File: config.mk
export PLATFORM = ihp-sg13g2
export DESIGN_NAME = regfile_wb_queue_flat
export DESIGN_NICKNAME = d
export VERILOG_FILES = /design/src/rtl/regfile_wb_queue_if.sv /design/src/rtl/regfile_wb_queue.sv /design/src/flat_wrapper.sv
export SDC_FILE = /design/constraint.sdc
export NUM_CORES = 1
export LEC_CHECK = 0
export BUFFER_PORTS_ARGS = -buffer_cell sg13g2_buf_2
export CORE_ASPECT_RATIO = 1.4
export CORE_MARGIN = 20
export CORE_UTILIZATION = 55
export DETAILED_ROUTE_END_ITERATION = 10
export GPL_ROUTABILITY_DRIVEN = 0
export PLACE_DENSITY = 0.79
export SLEW_MARGIN = 20
export SYNTH_ARGS = -nofsm -noshare
export SYNTH_HDL_FRONTEND = slang
export SYNTH_SLANG_ARGS = --single-unit
File: constraint.sdc
create_clock -name clk_i -period 1.65 [get_ports clk_i]
set_input_delay 0.33 -clock clk_i [delete_from_list [all_inputs] [get_ports clk_i]]
set_output_delay 0.33 -clock clk_i [all_outputs]
set_load 0.005 [all_outputs]
File: src/rtl/regfile_wb_queue_if.sv
// Write-back queue bus: producer request channel, register-file write
// channel, and the two forwarding lookup ports with their results.
interface regfile_wb_queue_if #(
    parameter int DEPTH = 4,
    parameter int AW    = 5,
    parameter int DW    = 32
);
    localparam int CW = $clog2(DEPTH) + 1;

    // producer request channel
    logic          in_valid;
    logic          in_ready;
    logic [AW-1:0] in_rd;
    logic [DW-1:0] in_data;

    // register-file write channel
    logic          wr_en;
    logic          wr_ready;
    logic [AW-1:0] wr_rd;
    logic [DW-1:0] wr_data;

    // forwarding lookup
    logic [AW-1:0] rs;
    logic [AW-1:0] rt;
    logic          hit_a;
    logic          hit_b;
    logic [DW-1:0] fwd_a;
    logic [DW-1:0] fwd_b;

    // occupancy
    logic [CW-1:0] count;

    // environment side: drives requests, write acceptance and lookup indices
    modport master (
        output in_valid, in_rd, in_data, wr_ready, rs, rt,
        input  in_ready, wr_en, wr_rd, wr_data, hit_a, hit_b, fwd_a, fwd_b, count
    );

    // queue side
    modport slave (
        input  in_valid, in_rd, in_data, wr_ready, rs, rt,
        output in_ready, wr_en, wr_rd, wr_data, hit_a, hit_b, fwd_a, fwd_b, count
    );
endinterface

File: src/rtl/regfile_wb_queue.sv
// In-order register write-back queue. Buffers (rd, data) requests in a
// circular buffer, drains the head into the register file one write per
// accepted cycle, and forwards the youngest queued value for rs/rt so
// readers never observe a stale register while its write is pending.
// Writes to r0 complete the handshake but are dropped (r0 is hardwired 0).
module regfile_wb_queue #(
    parameter int DEPTH = 4,
    parameter int AW    = 5,
    parameter int DW    = 32
) (
    input logic                 clk_i,
    input logic                 rst_i,    // synchronous, active low
    input logic                 flush_i,
    regfile_wb_queue_if.slave   bus
);
    localparam int PW = $clog2(DEPTH);
    localparam int CW = PW + 1;

    // entry storage
    logic [AW-1:0]    rd_q   [DEPTH];
    logic [DW-1:0]    data_q [DEPTH];
    logic [DEPTH-1:0] valid_q;

    // pointers and occupancy; count disambiguates full from empty
    logic [PW-1:0] head_q, head_d;
    logic [PW-1:0] tail_q, tail_d;
    logic [CW-1:0] count_q, count_d;

    // handshake qualifiers
    logic in_ready_s;
    logic wr_en_s;
    logic push_s;
    logic pop_s;

    // lookup results before reset gating
    logic          hit_a_s, hit_b_s;
    logic [DW-1:0] fwd_a_s, fwd_b_s;

    // Handshake decode: ready ignores in_valid; a full queue never passes through.
    always_comb begin
        in_ready_s = 1'b0;
        wr_en_s    = 1'b0;
        if (rst_i && !flush_i && (count_q < CW'(DEPTH))) begin
            in_ready_s = 1'b1;
        end else begin
            in_ready_s = 1'b0;
        end
        if (rst_i && (count_q != {CW{1'b0}})) begin
            wr_en_s = 1'b1;
        end else begin
            wr_en_s = 1'b0;
        end
        push_s = bus.in_valid && in_ready_s && (bus.in_rd != {AW{1'b0}});
        pop_s  = wr_en_s && bus.wr_ready;
    end

    // Next-state for pointers and occupancy; flush overrides push/pop.
    always_comb begin
        head_d  = head_q;
        tail_d  = tail_q;
        count_d = count_q;
        if (flush_i) begin
            head_d  = {PW{1'b0}};
            tail_d  = {PW{1'b0}};
            count_d = {CW{1'b0}};
        end else begin
            if (push_s) begin
                tail_d = tail_q + {{(PW-1){1'b0}}, 1'b1};
            end else begin
                tail_d = tail_q;
            end
            if (pop_s) begin
                head_d = head_q + {{(PW-1){1'b0}}, 1'b1};
            end else begin
                head_d = head_q;
            end
            case ({push_s, pop_s})
                2'b10:   count_d = count_q + {{(CW-1){1'b0}}, 1'b1};
                2'b01:   count_d = count_q - {{(CW-1){1'b0}}, 1'b1};
                default: count_d = count_q;
            endcase
        end
    end

    // State update: reset beats flush, flush beats push/pop.
    always_ff @(posedge clk_i) begin
        if (!rst_i) begin
            head_q  <= {PW{1'b0}};
            tail_q  <= {PW{1'b0}};
            count_q <= {CW{1'b0}};
            valid_q <= {DEPTH{1'b0}};
            for (int i = 0; i < DEPTH; i++) begin
                rd_q[i]   <= {AW{1'b0}};
                data_q[i] <= {DW{1'b0}};
            end
        end else begin
            head_q  <= head_d;
            tail_q  <= tail_d;
            count_q <= count_d;
            if (flush_i) begin
                valid_q <= {DEPTH{1'b0}};
            end else begin
                // push and pop never share a slot: tail==head with room means empty
                if (push_s) begin
                    rd_q[tail_q]    <= bus.in_rd;
                    data_q[tail_q]  <= bus.in_data;
                    valid_q[tail_q] <= 1'b1;
                end
                if (pop_s) begin
                    valid_q[head_q] <= 1'b0;
                end
            end
        end
    end

    // Forwarding lookup: walk oldest to youngest so the last match wins.
    always_comb begin
        logic [PW-1:0] idx_v;
        logic          match_a_v;
        logic          match_b_v;
        idx_v     = {PW{1'b0}};
        match_a_v = 1'b0;
        match_b_v = 1'b0;
        hit_a_s   = 1'b0;
        hit_b_s   = 1'b0;
        fwd_a_s   = {DW{1'b0}};
        fwd_b_s   = {DW{1'b0}};
        for (int i = 0; i < DEPTH; i++) begin
            idx_v     = head_q + PW'(i);
            match_a_v = valid_q[idx_v] && (bus.rs != {AW{1'b0}}) && (rd_q[idx_v] == bus.rs);
            match_b_v = valid_q[idx_v] && (bus.rt != {AW{1'b0}}) && (rd_q[idx_v] == bus.rt);
            hit_a_s   = hit_a_s | match_a_v;
            hit_b_s   = hit_b_s | match_b_v;
            fwd_a_s   = match_a_v ? data_q[idx_v] : fwd_a_s;
            fwd_b_s   = match_b_v ? data_q[idx_v] : fwd_b_s;
        end
    end

    // Output drive: everything except count is forced to zero while in reset.
    always_comb begin
        bus.in_ready = in_ready_s;
        bus.wr_en    = wr_en_s;
        bus.count    = count_q;
        if (!rst_i) begin
            bus.wr_rd   = {AW{1'b0}};
            bus.wr_data = {DW{1'b0}};
            bus.hit_a   = 1'b0;
            bus.hit_b   = 1'b0;
            bus.fwd_a   = {DW{1'b0}};
            bus.fwd_b   = {DW{1'b0}};
        end else begin
            bus.wr_rd   = wr_en_s ? rd_q[head_q]   : {AW{1'b0}};
            bus.wr_data = wr_en_s ? data_q[head_q] : {DW{1'b0}};
            bus.hit_a   = hit_a_s;
            bus.hit_b   = hit_b_s;
            bus.fwd_a   = fwd_a_s;
            bus.fwd_b   = fwd_b_s;
        end
    end
endmodule

File: src/flat_wrapper.sv
// flat-port wrapper written by rule: the top's interface ports become plain ports
module regfile_wb_queue_flat 
#(
    parameter int DEPTH = 4,
    parameter int AW    = 5,
    parameter int DW    = 32
)
  (clk_i, rst_i, flush_i, bus_in_valid, bus_in_rd, bus_in_data, bus_wr_ready, bus_rs, bus_rt, bus_in_ready, bus_wr_en, bus_wr_rd, bus_wr_data, bus_hit_a, bus_hit_b, bus_fwd_a, bus_fwd_b, bus_count);
  regfile_wb_queue_if #(.DEPTH(DEPTH), .AW(AW), .DW(DW)) bus_i ();
  input logic clk_i;
  input logic rst_i;
  input logic flush_i;
  input wire logic [$bits(bus_i.in_valid)-1:0] bus_in_valid;
  input wire logic [$bits(bus_i.in_rd)-1:0] bus_in_rd;
  input wire logic [$bits(bus_i.in_data)-1:0] bus_in_data;
  input wire logic [$bits(bus_i.wr_ready)-1:0] bus_wr_ready;
  input wire logic [$bits(bus_i.rs)-1:0] bus_rs;
  input wire logic [$bits(bus_i.rt)-1:0] bus_rt;
  output wire logic [$bits(bus_i.in_ready)-1:0] bus_in_ready;
  output wire logic [$bits(bus_i.wr_en)-1:0] bus_wr_en;
  output wire logic [$bits(bus_i.wr_rd)-1:0] bus_wr_rd;
  output wire logic [$bits(bus_i.wr_data)-1:0] bus_wr_data;
  output wire logic [$bits(bus_i.hit_a)-1:0] bus_hit_a;
  output wire logic [$bits(bus_i.hit_b)-1:0] bus_hit_b;
  output wire logic [$bits(bus_i.fwd_a)-1:0] bus_fwd_a;
  output wire logic [$bits(bus_i.fwd_b)-1:0] bus_fwd_b;
  output wire logic [$bits(bus_i.count)-1:0] bus_count;
  assign bus_i.in_valid = bus_in_valid;
  assign bus_i.in_rd = bus_in_rd;
  assign bus_i.in_data = bus_in_data;
  assign bus_i.wr_ready = bus_wr_ready;
  assign bus_i.rs = bus_rs;
  assign bus_i.rt = bus_rt;
  assign bus_in_ready = bus_i.in_ready;
  assign bus_wr_en = bus_i.wr_en;
  assign bus_wr_rd = bus_i.wr_rd;
  assign bus_wr_data = bus_i.wr_data;
  assign bus_hit_a = bus_i.hit_a;
  assign bus_hit_b = bus_i.hit_b;
  assign bus_fwd_a = bus_i.fwd_a;
  assign bus_fwd_b = bus_i.fwd_b;
  assign bus_count = bus_i.count;
  regfile_wb_queue #(.DEPTH(DEPTH), .AW(AW), .DW(DW)) u_core (.clk_i(clk_i), .rst_i(rst_i), .flush_i(flush_i), .bus(bus_i));
endmodule
## Yosys cells after proc, flatten, opt, wreduce, memory -nomap -nowiden

Memory sizes are Yosys's and may differ from the RTL's. A register that Yosys moved wholly into a read port is not among the register bits.
Cells that the tools add are included.
Widths: inputs -> output; s select.

- Register bits after elaboration: 11
- RAM bits: 148
- Input port bits: 52
- Output and inout port bits: 108
- Logic and storage cells: 123
- Memories: 2

- Add/sub/neg operators: 6
- Order comparisons: 8
- Equality and inequality tests: 10
- Mux-type cells: 50
- Bitwise logic cells: 10
- Reduce and logical (&&, ||, !) cells: 33

Memories:

| name | depth | bits a word | rd ports | clocked after memory_dff | write ports | line | RTL |
|---|---|---|---|---|---|---|---|
| u_core.data_q | 4 | 32 | 4 | 1 | 4 | regfile_wb_queue.sv:21 | `logic [DW-1:0] data_q [DEPTH];` |
| u_core.rd_q | 4 | 5 | 4 | 1 | 4 | regfile_wb_queue.sv:20 | `logic [AW-1:0] rd_q [DEPTH];` |

Operators with widths:

| cell | number |
|---|---|
| $mux 32 | 13 |
| $eq 5x5->1 | 8 |
| $reduce_or 32->1 | 1 |
| $logic_and 1x1->1 | 24 |
| $mux 1 | 17 |
| $mux 4 | 4 |
| $lt 2x3->1 const B | 5 |
| $mux 5 | 3 |
| $reduce_bool 5->1 | 3 |
| $mux 2 | 6 |
| $bmux 1 s2 | 4 |
| $or 1x1->1 | 6 |
| $pmux 3 s2 | 1 |
| $reduce_or 5->1 | 1 |
| $add 2x1->2 const B | 2 |
| $add 2x2->2 const B | 2 |
| $and 4x4->4 | 1 |
| $demux 1 s2 | 2 |
| $ge 2x1->1 const B | 2 |
| $not 4->4 | 1 |
| $or 4x4->4 | 1 |
| $add 3x1->3 const B | 1 |
| $lt 3x3->1 const B | 1 |
| $reduce_bool 3->1 | 1 |
| 7 further kinds | 7 |

## Longest topological paths before layout

Gate-level depths: netlist (run 1).

- Depth after elaboration: 12
- Gate-level depth with buffers: 14
- Depth with buffers taken out: 7

## Worst setup path after synthesis (run 1)

Ideal clock, no wire load.

- Path kind: register -> output
- From: register u_core.head_q[1]
- To: output port bus_fwd_a[24]
- Arrival time: 1.413 ns
- Data required time: 1.320 ns
- Setup slack: -0.093 ns
- Stages on the path, launching flop included: 13
- Path buffers: 5
- Cell sequence: dfrbpq_1 -> buf_8 -> buf_16 -> mux4_1 -> xor2_1 -> nor4_2 -> nand4_1 -> buf_4 -> buf_16 -> buf_16 -> o21ai_1 -> or2_1 -> o21ai_1

- Longest elaborated chain between the ends: 9
- Elaborated cells between the ends (all ways): 29

RTL lines:

| what | line | RTL |
|---|---|---|
| start: declaration | regfile_wb_queue.sv:25 | `logic [PW-1:0] head_q, head_d;` |
| start signal: assignment | regfile_wb_queue.sv:88 | `head_q <= {PW{1'b0}};` |
| parallel branches: the longest is 7 deep, another holds $mem_v2 4x5 | - |  |
| $mux 32 (*) | regfile_wb_queue.sv:134 | `fwd_a_s = match_a_v ? data_q[idx_v] : fwd_a_s;` |
| $mux 32 (*) | regfile_wb_queue.sv:144 | `if (!rst_i) begin` |
| end: declaration | flat_wrapper.sv:25 | `output wire logic [$bits(bus_i.fwd_a)-1:0] bus_fwd_a;` |

Every way passes the cells marked *. The select of a mux whose other input is x is not followed.

==> summary.md, run 1 <==
| Metric | Value |
|---|---|
| Synth unique cells | `33` |
| # fillers | `1,841` |
| Critical path class | `reg2out` |
| Number of global-route vias before repair | `14,670` |
| Nets@finish | `2,327` |
| Largest cells by area after synthesis | `dfrbpq_1 (31%), mux4_1 (13%), o21ai_1 (10%)` |
| Seq/Total Area, Yosys | `0.313` |
| DRT Pass-1 Iters | `6` |
| Max clock buf depth | `3` |
| Worst Path Required | `1.32 ns` |
| Worst path slowest cell | `mux4_1` |
| Die Y-Extent | `293 µm` |
| First-pass GRT wire length | `approximately 110 mm` |
| Power Dens Cells | `~310 mW/mm²` |
| Routed len/inst | `33.0 µm` |
| Largest stage delay, worst path | `0.26 ns` |
| Metal4 Use GR | `0.0281` |
| H-Tree Depth | `5` |
| Final min period | `2.59 ns` |
| Comb pwr share | `0.066` |
| Combinational family with the most area after synthesis | `simple AND/OR/NAND/NOR gates` |
| Syn Area/Cell | `between 15 and 20 µm²` |
| Worst-Margin Slew | `~0.25 ns` |
| Top Usage Layer GRT | `Metal2` |
| Cts bufs inserted | `49` |
| Number of I/O pins | `between 150 and 200` |
| GRT Overall Usage | `0.144` |
| Slew margin rel. | `0.902` |
| Final Hold Viols | `0` |
| Grt Metal2 use | `0.379` |
| Die area | `0.0648 mm²` |
| Outcome | `finished, violations left` |
| GR Layer Usage Metal3 | `0.194` |
| Via count | `16,081` |
| Setup WS post-layout | `-0.940 ns` |
| P_sw | `1890 µW` |
| Lkg Pwr | `between 1 and 1.5 µW` |
| GRT overflow | `0` |
| Worst vdd ir | `between 7 and 8 mV` |
| Share of layout cells above drive strength 1 | `0.218` |
| CORE AREA | `around 0.045 mm²` |
| Mapped Cells | `1,631` |
| Max Cap Viol | `0` |
| Starting density of the core | `0.560` |
| Worst path buffer plus inverter count | `5` |
| Ant diodes | `0` |
| Pins over their fanout limit | `1` |
| Internal Dissipation | `roughly 8500 µW` |
| Initial antenna violation count | `0` |
| Violated checks | `fanout limit, setup timing` |
| Arrival @ worst endpoint | `2.26 ns` |
| 1st-iter DRT viols | `1,605` |
| Post-route clock period utilization | `1.57` |
| CTS tree | `done` |
| CP Launch Type | `register` |
| Clock Sinks | `161` |
| Unrepaired setup endpoints after global routing | `true` |
| Critical-path cell list | `buf_8, mux4_1, buf_2, xor2_1, nor4_2, and4_1, buf_8, buf_1, and3_1, a21oi_2, o21ai_1, buf_2` |
| Critical Path Fanout Max | `8` |
| Via density | `~7.1` |
| Die X | `221 µm` |
| Setup Skew | `0.0127 ns` |
| Port bufs | `159` |
| Yosys top cell by area | `dfrbpq_1` |
| Mapped cell area | `0.0252 mm²` |
| Area share of the largest cell type after synthesis | `0.313` |
| Clock slew at reported path FFs | `0.03 ns` |
| Setup violations, final | `90` |
| Post-synthesis compound-gate area fraction | `0.135` |
| CP top delay family | `buffers and inverters` |
| Synth Register Bits | `161` |
| Post-route DRC | `0` |
| Simple-gate share of the synthesized area | `0.222` |
| Power, Total | `10,400 µW` |
| Max Slew Vio Count | `0` |
| Post-layout util | `0.738` |
| Worst Hold Class | `in2reg` |
| Well tap count | `0` |
| Routed Antenna Nets | `0` |
| Ys Warns | `1` |
| Largest net degree at the start of global routing | `17` |
| Total Wirelength | `75.0 mm` |
| Max Clk Rate | `a little under 0.4 GHz` |
| Sw Share | `0.181` |
| Setup crit end kind | `output pin` |
| Clock latency on the worst-skew pair | `roughly 0.39 ns` |
| Mux cell area share after synthesis | `0.180` |
| Share of total power in sequential cells | `0.522` |
| Syn-to-layout area delta | `31.9%` |
| Xor and xnor area share after synthesis | `0.0265` |
| Row cnt | `66` |
| Root Driver | `buf_8` |
| Clock share of power | `0.412` |
| Post-DP HPWL | `52.6 mm` |
==> power by group through the flow <==
stage | clock network, µW | registers, µW | logic [µW]
6_report | 4290 | 5450 | 689
2_1_floorplan | 0 | 5460 | 398
4_1_cts | 4250 | 5440 | 640
3_5_place_dp | 0 | 5480 | 617
3_3_place_gp | 0 | 5480 | 598
5_1_grt | 4430 | 5450 | 738
==> synthesized netlist by cell type <==
cell        n
buf_4      38
xor2_1     29
nor2b_1     2
or2_1      32
buf_8      37
buf_1      77
nand4_1    36
nand3_1   178
a22oi_1    32
nor4_2      3
dfrbpq_1  161
inv_1      72
nand2_2     1
nor2_1     75
xnor2_1    17
and4_1      6
and2_1     57
nand2b_2    1
nand2_1    95
a21oi_1    53
nand2b_1    4
tiehi       1
nor4_1      8
a221oi_1    4
nor3_1     65
mux4_1     86
nor3_2      1
buf_2      60
buf_16      4
mux2_1     69
and3_1     49
a21o_1      1
o21ai_1   277
==> routing by layer <==
layer   up-vias  wire [µm]
Metal5        -        166
Metal4       31      11400
Metal3     1549      28300
Metal2     7321      35100
Metal1     7180          -
==> per-stage QoR <==
stage / worst slack, ns / instance area [µm²] / cells / setup TNS [ns] / hold WS [ns]
floorplan: -0.0717 / 26600 / 1791 / -2.92 / 0.293
global placement: -0.458 / 30100 / 2186 / -31.40 / 0.306
detailed placement: -0.563 / 30100 / 2186 / -37.76 / 0.314
CTS: -0.860 / 32800 / 2261 / -55.70 / 0.0971
global route: -1.02 / 33200 / 2274 / -66.46 / 0.0822
finish: -0.940 / 33200 / 2274 / -58.09 / 0.124
==> kinds of logic after synthesis <==
logic type                Yosys count
other                               1
muxes                             155
and+or+nand+nor                   613
DFF                               161
AOI/OAI and AO/OA                 367
buffers and inverters             288
xor gates and xnor gates           46
==> layout by cell type (no fill, tap or decap), types with 3 or more instances in the layout <==
cell type,count
o21ai_1,277
buf_1,269
buf_2,243
nand3_1,178
tiehi,161
dfrbpq_1,155
buf_8,112
nand2_1,93
mux4_1,86
inv_1,73
nor2_1,73
mux2_1,69
nor3_1,63
and2_1,55
and3_1,49
buf_16,45
a21oi_2,38
nand4_1,36
a22oi_1,32
or2_1,32
xor2_1,29
buf_4,29
xnor2_1,17
a21oi_1,15
nor4_2,8
dfrbpq_2,6
nand2b_1,4
and4_2,4
a221oi_1,4
nor3_2,3
nand2_2,3
nor4_1,3
==> registers in the layout, indices dropped and copies added, names as in the netlist, named ones only <==
register,count
u_core.head_q,2
u_core.tail_q,2
u_core.data_q,128
u_core.rd_q,20
u_core.bus.count,3
u_core.valid_q,4
==> final cells by class <==
| class | count | area [µm²] | area share |
|---|---|---|---|
| inverters | 72 | 392 | 0.0118 |
| clock inverters | 1 | 5.44 | 0.000164 |
| multi-input cells | 1181 | 14500 | 0.437 |
| repair buffers | 649 | 7760 | 0.233 |
| flip-flops and latches | 161 | 7900 | 0.238 |
| clock buffers | 49 | 1500 | 0.0453 |
| tie cells | 161 | 1170 | 0.0352 |
==> path summary, 6_finish.rpt <==
path / startpoint / end / slack, ns / depth (start not counted)
worst min register to register: u_core.data_q[2][18] / u_core.data_q[2][18] / 0.33 / 2
worst max-delay path: register / bus_fwd_b[1] / -0.94 / 12
worst min-delay path: bus_in_data[5] / u_core.data_q[3][5] / 0.12 / 3
worst max register to register: u_core.bus.count[2] / u_core.data_q[3][25] / 0.06 / 8
==> what timing repair did <==
item                       4_1_cts  5_1_grt
hold buffers                     0        0
pin swaps                       84       36
gates cloned                     0        0
gates resized for setup        140       57
setup buffers                   31       26
setup endpoints to repair      101      100
==> worst min-delay path: stages <==
cell and delay (ns):
buf_2 0.07, nand3_1 0.04, o21ai_1 0.04
Power figures use the tool's default switching activity.
==> run 2: changes to the inputs <==
--- a/config.mk
+++ b/config.mk
@@ -12,6 +12,7 @@
 export DETAILED_ROUTE_END_ITERATION = 10
 export GPL_ROUTABILITY_DRIVEN = 0
 export PLACE_DENSITY = 0.79
+export RECOVER_POWER = 50
 export SLEW_MARGIN = 20
 export SYNTH_ARGS = -nofsm -noshare
 export SYNTH_HDL_FRONTEND = slang
==> summary.md, run 2 (synthesis results as in run 1) <==
| Metric | Value |
|---|---|
| Critical path class | `reg2out` |
| Outcome | `finished, violations left` |
| Unrepaired setup endpoints after global routing | `true` |
| Setup crit end kind | `output pin` |
| Final Non-Filler Cells | `2,274 (unchanged)` |
| Die area | `0.0648 mm² (unchanged)` |
| Die Y-Extent | `293 µm (unchanged)` |
| Initial antenna violation count | `0 (unchanged)` |
| Critical Path Fanout Max | `8 (unchanged)` |
| Max Slew Vio Count | `0 (unchanged)` |
| Routed len/inst | `33.0 µm (about the same)` |
| Hold buffers post-CTS | `0 (unchanged)` |
| Worst path buffer plus inverter count | `5 (unchanged)` |
| Largest net degree at the start of global routing | `17 (unchanged)` |
| CP top delay family | `buffers and inverters` |
| Number of global-route vias before repair | `14,670 (unchanged)` |
| Routed Antenna Nets | `0 (unchanged)` |
| Grt Metal2 use | `0.379 (unchanged)` |
| 1st-iter DRT viols | `1,615 (+0.62%)` |
| Via density | `7.04 (-0.44%)` |
| Nets@finish | `2,327 (unchanged)` |
| Largest Register | `u_core.data_q` |
| Setup Skew | `0.0112 ns (-0.00151 ns)` |
| Lkg Pwr | `1.05 µW (+0.29%)` |
| Port bufs | `159 (unchanged)` |
| Starting density of the core | `0.560 (unchanged)` |
| CP Launch Type | `register` |
| Metal4 Use GR | `0.0281 (unchanged)` |
| Clock Sinks | `161 (unchanged)` |
| Syn-to-layout area delta | `31.2%` |
| Post-layout util | `0.734 (-0.00367)` |
| Final min period | `2.58 ns (-0.00578 ns)` |
| GRT Overall Usage | `0.144 (unchanged)` |
| Worst-Margin Slew | `0.270 ns (+0.0242 ns)` |
| Cell Area, Placed | `0.0301 mm² (unchanged)` |
| GRT overflow | `0 (unchanged)` |
| # placed instances | `2,186 (unchanged)` |
| Hold_sp | `bus_in_data[5]` |
| Row cnt | `66 (unchanged)` |
| Clock slew at reported path FFs | `0.03 ns (about the same)` |
| Slew margin rel. | `0.892 (-0.00967)` |
| H-Tree Depth | `5 (unchanged)` |
| Setup WS pre-CTS | `-0.563 ns (unchanged)` |
| Post-route clock period utilization | `1.57 (-0.00350)` |
| Worst Hold Class | `in2reg` |
| Clock latency on the worst-skew pair | `0.39 ns (about the same)` |
| Pins over their fanout limit | `1 (unchanged)` |
| Design Area, Final | `0.0331 mm² (-0.50%)` |
| Root Driver | `buf_8` |
| Regs by FF count | `u_core.data_q: 128 flops, u_core.rd_q: 20 flops, u_core.valid_q: 4 flops` |
| Worst Path Required | `1.32 ns (about the same)` |
| Well tap count | `0 (unchanged)` |
| Largest stage delay, worst path | `0.26 ns (about the same)` |
| CORE AREA | `0.0450 mm² (unchanged)` |
| Die X | `221 µm (unchanged)` |
| Power Dens Cells | `315 mW/mm² (+0.44%)` |
| Cts bufs inserted | `49 (unchanged)` |
| DRT Pass-1 Iters | `5 (-1)` |
| Number of flip-flops in the largest register | `128 (unchanged)` |
| Via count | `16,011 (-0.44%)` |
| Arrival @ worst endpoint | `2.25 ns (about the same)` |
| Total Wirelength | `74.9 mm (about the same)` |
| Post-DP HPWL | `52.6 mm (unchanged)` |
| Setup violations, final | `109 (+21%)` |
| Violated checks | `fanout limit, setup timing` |
| Max Cap Viol | `0 (unchanged)` |
| Ant diodes | `0 (unchanged)` |
| Top Usage Layer GRT | `Metal2` |
| GR Layer Usage Metal3 | `0.194 (unchanged)` |
| Number of I/O pins | `160 (unchanged)` |
| R2R Path Start | `u_core.bus.count[2]` |
| Setup WS post-layout | `-0.934 ns (+0.00578 ns)` |
| Most frequent cells in the layout | `buf_1 (287), o21ai_1 (277), buf_2 (236), nand3_1 (178), tiehi (161)` |
| Share of layout cells above drive strength 1 | `0.207 (-0.0110)` |
| Max clock buf depth | `3 (unchanged)` |
| Most common cell after layout, fill and taps aside | `buf_1` |
| Power, Total | `10,400 µW (about the same)` |
| Worst vdd ir | `7.70 mV (-0.42%)` |
| Worst path slowest cell | `mux4_1` |
| Max Clk Rate | `0.387 GHz (+0.22%)` |
| Final Hold Viols | `0 (unchanged)` |
| Post-route DRC | `0 (unchanged)` |
| Critical-path cell list | `buf_8, mux4_1, buf_2, xor2_1, nor4_2, and4_1, buf_8, buf_1, and3_1, a21oi_2, o21ai_1, buf_2` |
| CTS tree | `done` |
| First-pass GRT wire length | `108 mm (unchanged)` |
## run 2: cell types whose count changed in the layout (fill, tap and decap cells not counted), moves of 2 or more
cell	before	now
buf_1	269	287
buf_2	243	236
buf_4	29	23
buf_8	112	107
dfrbpq_1	155	157
dfrbpq_2	6	4
nor3_1	63	65
nor3_2	3	1
## run 2: area by class of cell
type | count | area, µm²
fill | 1869 | 12000
clock buffer | 49 | 1500
inverter | 72 | 392
sequential | 161 | 7890
multi-input combinational | 1181 | 14500
timing repair buffer | 649 | 7620
tie | 161 | 1170
clock inverter | 1 | 5.44
## run 2: worst min-delay path: cells and delay by family
| kind | cells | cell delay (ns) |
|---|---|---|
| compound gates | 1 | 0.04 |
| buf+inv | 1 | 0.07 |
| simple gates | 1 | 0.04 |
## run 2: where the power goes
| group | internal (µW) | switching, µW |
|---|---|---|
| clock | 2880 | 1410 |
| sequential | 5390 | 57.2 |
| combinational | 264 | 420 |
| total | 8530 | 1890 |
## run 2: repair_timing
| action | 4_1_cts | 5_1_grt |
|---|---|---|
| setup buffers | 31 | 26 |
| endpoints found under the setup margin | 101 | 100 |
| pin swaps | 84 | 36 |
| resized for setup | 140 | 57 |
## run 2: worst paths after layout
path                                              to  slack (ns)  cells after the start
worst min register to register  u_core.data_q[0][17]        0.33                      2
worst max register to register  u_core.data_q[3][14]       -0.11                      8
worst min-delay path             u_core.data_q[3][5]        0.12                      3
worst max-delay path                    bus_fwd_b[1]       -0.93                     12
## run 2: layer usage
metal,routed length [µm],vias to the layer above,share of wire
Metal1,-,7176,-
Metal2,35100,7304,0.47
Metal3,28300,1479,0.38
Metal4,11400,52,0.15
Metal5,216,-,0.0029
## run 2: through the flow
step / hold WS [ns] / setup TNS [ns]
final: 0.124 / -59.53
after global placement: 0.306 / -31.40
after floorplan: 0.293 / -2.92
after CTS: 0.0971 / -55.70
after detailed placement: 0.314 / -37.76
after global routing: 0.0822 / -72.52
==> run 3: changes to the inputs <==
--- a/config.mk
+++ b/config.mk
@@ -6,12 +6,12 @@
 export NUM_CORES = 1
 export LEC_CHECK = 0
 export BUFFER_PORTS_ARGS = -buffer_cell sg13g2_buf_2
-export CORE_ASPECT_RATIO = 1.4
+export CORE_ASPECT_RATIO = 1.25
 export CORE_MARGIN = 20
-export CORE_UTILIZATION = 55
+export CORE_UTILIZATION = 61
 export DETAILED_ROUTE_END_ITERATION = 10
 export GPL_ROUTABILITY_DRIVEN = 0
-export PLACE_DENSITY = 0.79
+export PLACE_DENSITY = 0.83
 export RECOVER_POWER = 50
 export SLEW_MARGIN = 20
 export SYNTH_ARGS = -nofsm -noshare
==> constraint.sdc (replaced) <==
create_clock -name clk_i -period 2.6 [get_ports clk_i]
set_input_delay 0.52 -clock clk_i [delete_from_list [all_inputs] [get_ports clk_i]]
set_output_delay 0.52 -clock clk_i [all_outputs]
set_load 0.005 [all_outputs]
==> summary.md, run 3 (synthesis results as in run 1) <==
| Metric | Value |
|---|---|
| Outcome | `finished, violations left` |
| Violated checks | `fanout limit, setup timing` |
| Number of I/O pins | `160 (unchanged)` |
| # placed instances | `1,994 (-8.8%)` |
| 1st-iter DRT viols | `1,688 (+4.5%)` |
| Setup violations, final | `67 (-39%)` |
| CTS tree | `done` |
| Max Cap Viol | `0 (unchanged)` |
| Routed Antenna Nets | `0 (unchanged)` |
| Final min period | `2.89 ns` |
| Worst path slowest cell | `dfrbpq_2` |
| Post-route DRC | `0 (unchanged)` |
| Cell mode on critical path | `buf_8` |
| Die X | `222 µm (+0.40%)` |
| Most common cell after layout, fill and taps aside | `o21ai_1` |
| Largest net degree at the start of global routing | `17 (unchanged)` |
| Clock Sinks | `161 (unchanged)` |
| Regs by FF count | `u_core.data_q: 128 flops, u_core.rd_q: 20 flops, u_core.valid_q: 4 flops` |
| Post-route clock period utilization | `1.11` |
| Share of layout cells above drive strength 1 | `0.192 (-0.0155)` |
| Largest stage delay, worst path | `0.25 ns (about the same)` |
| Setup WS pre-CTS | `-0.0209 ns (+0.542 ns)` |
| Worst reg2reg path depth | `8 (unchanged)` |
| Post-DP HPWL | `47.9 mm (-8.8%)` |
| Via density | `7.44 (+5.6%)` |
| Final Hold Viols | `0 (unchanged)` |
| Largest Register | `u_core.data_q` |
| # fillers | `1,534 (-18%)` |
| Nets@finish | `2,172 (-6.7%)` |
| Clock latency on the worst-skew pair | `0.37 ns (-0.02 ns)` |
| Via count | `15,762 (-1.6%)` |
| Max Clk Rate | `about 0.35 GHz` |
| Power, Total | `6570 µW (-37%)` |
| Port bufs | `159 (unchanged)` |
| Worst-Margin Slew | `0.379 ns (+0.109 ns)` |
| Initial antenna violation count | `0 (unchanged)` |
| Cell Area, Placed | `0.0272 mm² (-9.7%)` |
| Design Area, Final | `0.0308 mm² (-6.8%)` |
| First-pass GRT wire length | `98.2 mm (-9.0%)` |
| R2R Path Start | `u_core.bus.count[2]` |
| Final Non-Filler Cells | `2,119 (-6.8%)` |
| Die area | `0.0593 mm² (-8.5%)` |
| Worst Path Required | `2.08 ns (+0.76 ns)` |
| Die Y-Extent | `267 µm (-8.9%)` |
| Critical path class | `reg2out` |
| Hold Crit Endpoint | `u_core.data_q[3][2]` |
| Row cnt | `59 (-11%)` |
| Most frequent cells in the layout | `o21ai_1 (277), buf_2 (207), buf_1 (193), nand3_1 (178), tiehi (161)` |
| Max clock buf depth | `3 (unchanged)` |
| Total Wirelength | `73.6 mm (-1.7%)` |
| Ant diodes | `0 (unchanged)` |
| Lkg Pwr | `0.872 µW (-17%)` |
| Routed len/inst | `34.8 µm (+5.5%)` |
| Setup crit end kind | `output pin` |
| Syn-to-layout area delta | `22.3%` |
| H-Tree Depth | `5 (unchanged)` |
| Worst vdd ir | `7.94 mV (+3.2%)` |
| Unrepaired setup endpoints after global routing | `true` |
| Pins over their fanout limit | `1 (unchanged)` |
| Hold_sp | `bus_in_data[2]` |
| Slew margin rel. | `0.849 (-0.0435)` |
| Hold Crit Depth | `3 (unchanged)` |
| Root Driver | `buf_8` |
| Worst Hold Class | `in2reg` |
| Cts bufs inserted | `49 (unchanged)` |
| Setup WS post-layout | `-0.288 ns (+0.645 ns)` |
| Clock slew at reported path FFs | `0.03 ns (about the same)` |
| Critical-path cell list | `buf_8, buf_1, mux4_1, xor2_1, nor4_2, nand4_1, buf_4, buf_8, and3_1, a21oi_1, o21ai_1, buf_2` |
| Critical R2R Capture | `u_core.data_q[2][22]` |
| Setup Skew | `0.0119 ns (+0.000687 ns)` |
| GRT overflow | `0 (unchanged)` |
| Number of global-route vias before repair | `13,775 (-6.1%)` |
| Power Dens Cells | `213 mW/mm² (-32%)` |
| Well tap count | `0 (unchanged)` |
| Worst hold margin | `0.313 ns (+0.189 ns)` |
| DRT Pass-1 Iters | `5 (unchanged)` |
| Reg2reg setup slack | `0.52 ns (+0.63 ns)` |
| Starting density of the core | `0.623 (+0.0631)` |
| Number of flip-flops in the largest register | `128 (unchanged)` |
| Arrival @ worst endpoint | `2.37 ns (+0.12 ns)` |
| Critical Path Fanout Max | `7 (-1)` |
| Max Slew Vio Count | `0 (unchanged)` |
| CORE AREA | `0.0405 mm² (-10%)` |
| GRT Overall Usage | `0.141 (-0.00321)` |
| CP Launch Type | `register` |
==> run 3: power breakdown <==
part	internal, µW	switching [µW]	total (µW)
combinational	144	255	400
clock	1830	884	2710
sequential	3420	36.5	3460
total	5390	1180	6570
==> run 3: how the worst max path moves through the flow <==
stage                     startpoint            end  slack, ns  depth (start not counted)
detailed placement  u_core.head_q[1]   bus_fwd_b[0]      -0.02                         11
CTS                 u_core.head_q[1]  bus_fwd_b[25]      -0.04                         11
finish              u_core.head_q[1]  bus_fwd_b[27]      -0.29                         12
global placement    u_core.head_q[1]  bus_fwd_b[31]       0.09                         11
floorplan                  bus_rs[3]  bus_fwd_a[15]       0.55                         11
global route        u_core.head_q[0]  bus_fwd_b[25]      -0.41                         12
==> run 3: what timing repair did <==
item / CTS / global route
hold endpoints to repair: 0 / 0
setup buffers: 26 / 50
pin swaps: 30 / 91
hold buffers: 0 / 0
setup endpoints to repair: 81 / 66
gates resized for setup: 144 / 130
==> run 3: metrics by stage <==
stage | TNS (ns) | utilization
finish | -10.04 | 0.762
global route | -19.07 | 0.762
detailed placement | -0.0299 | 0.672
global placement | 0 | 0.672
CTS | -0.540 | 0.731
floorplan | 0 | -
==> run 3: layout make-up <==
| type | instances | area [µm²] | area share |
|---|---|---|---|
| Timing Repair Buffer | 494 | 5400 | 0.175 |
| Sequential cell | 161 | 7890 | 0.256 |
| Tie cell | 161 | 1170 | 0.0379 |
| Clock buffer | 49 | 1500 | 0.0488 |
| Inverter | 72 | 394 | 0.0128 |
| Clock inverter | 1 | 5.44 | 0.000177 |
| Multi-Input combinational cell | 1181 | 14500 | 0.469 |
==> run 3: worst max-delay path: cells and delay by family (launching register included) <==
kind	cells	cell delay [ns]
buffers and inverters	5	0.59
AND/OR/NAND/NOR	3	0.55
multiplexers	1	0.20
AO/OA/AOI/OAI	2	0.23
flip-flops	1	0.25
XOR/XNOR	1	0.16
==> run 3: metal layers <==
metal | global-route usage | wire, µm | vias up
Metal5 | 0 | 240 | -
Metal4 | 0.0196 | 12200 | 59
Metal3 | 0.199 | 27900 | 1556
Metal2 | 0.365 | 33300 | 7285
Metal1 | - | - | 6862
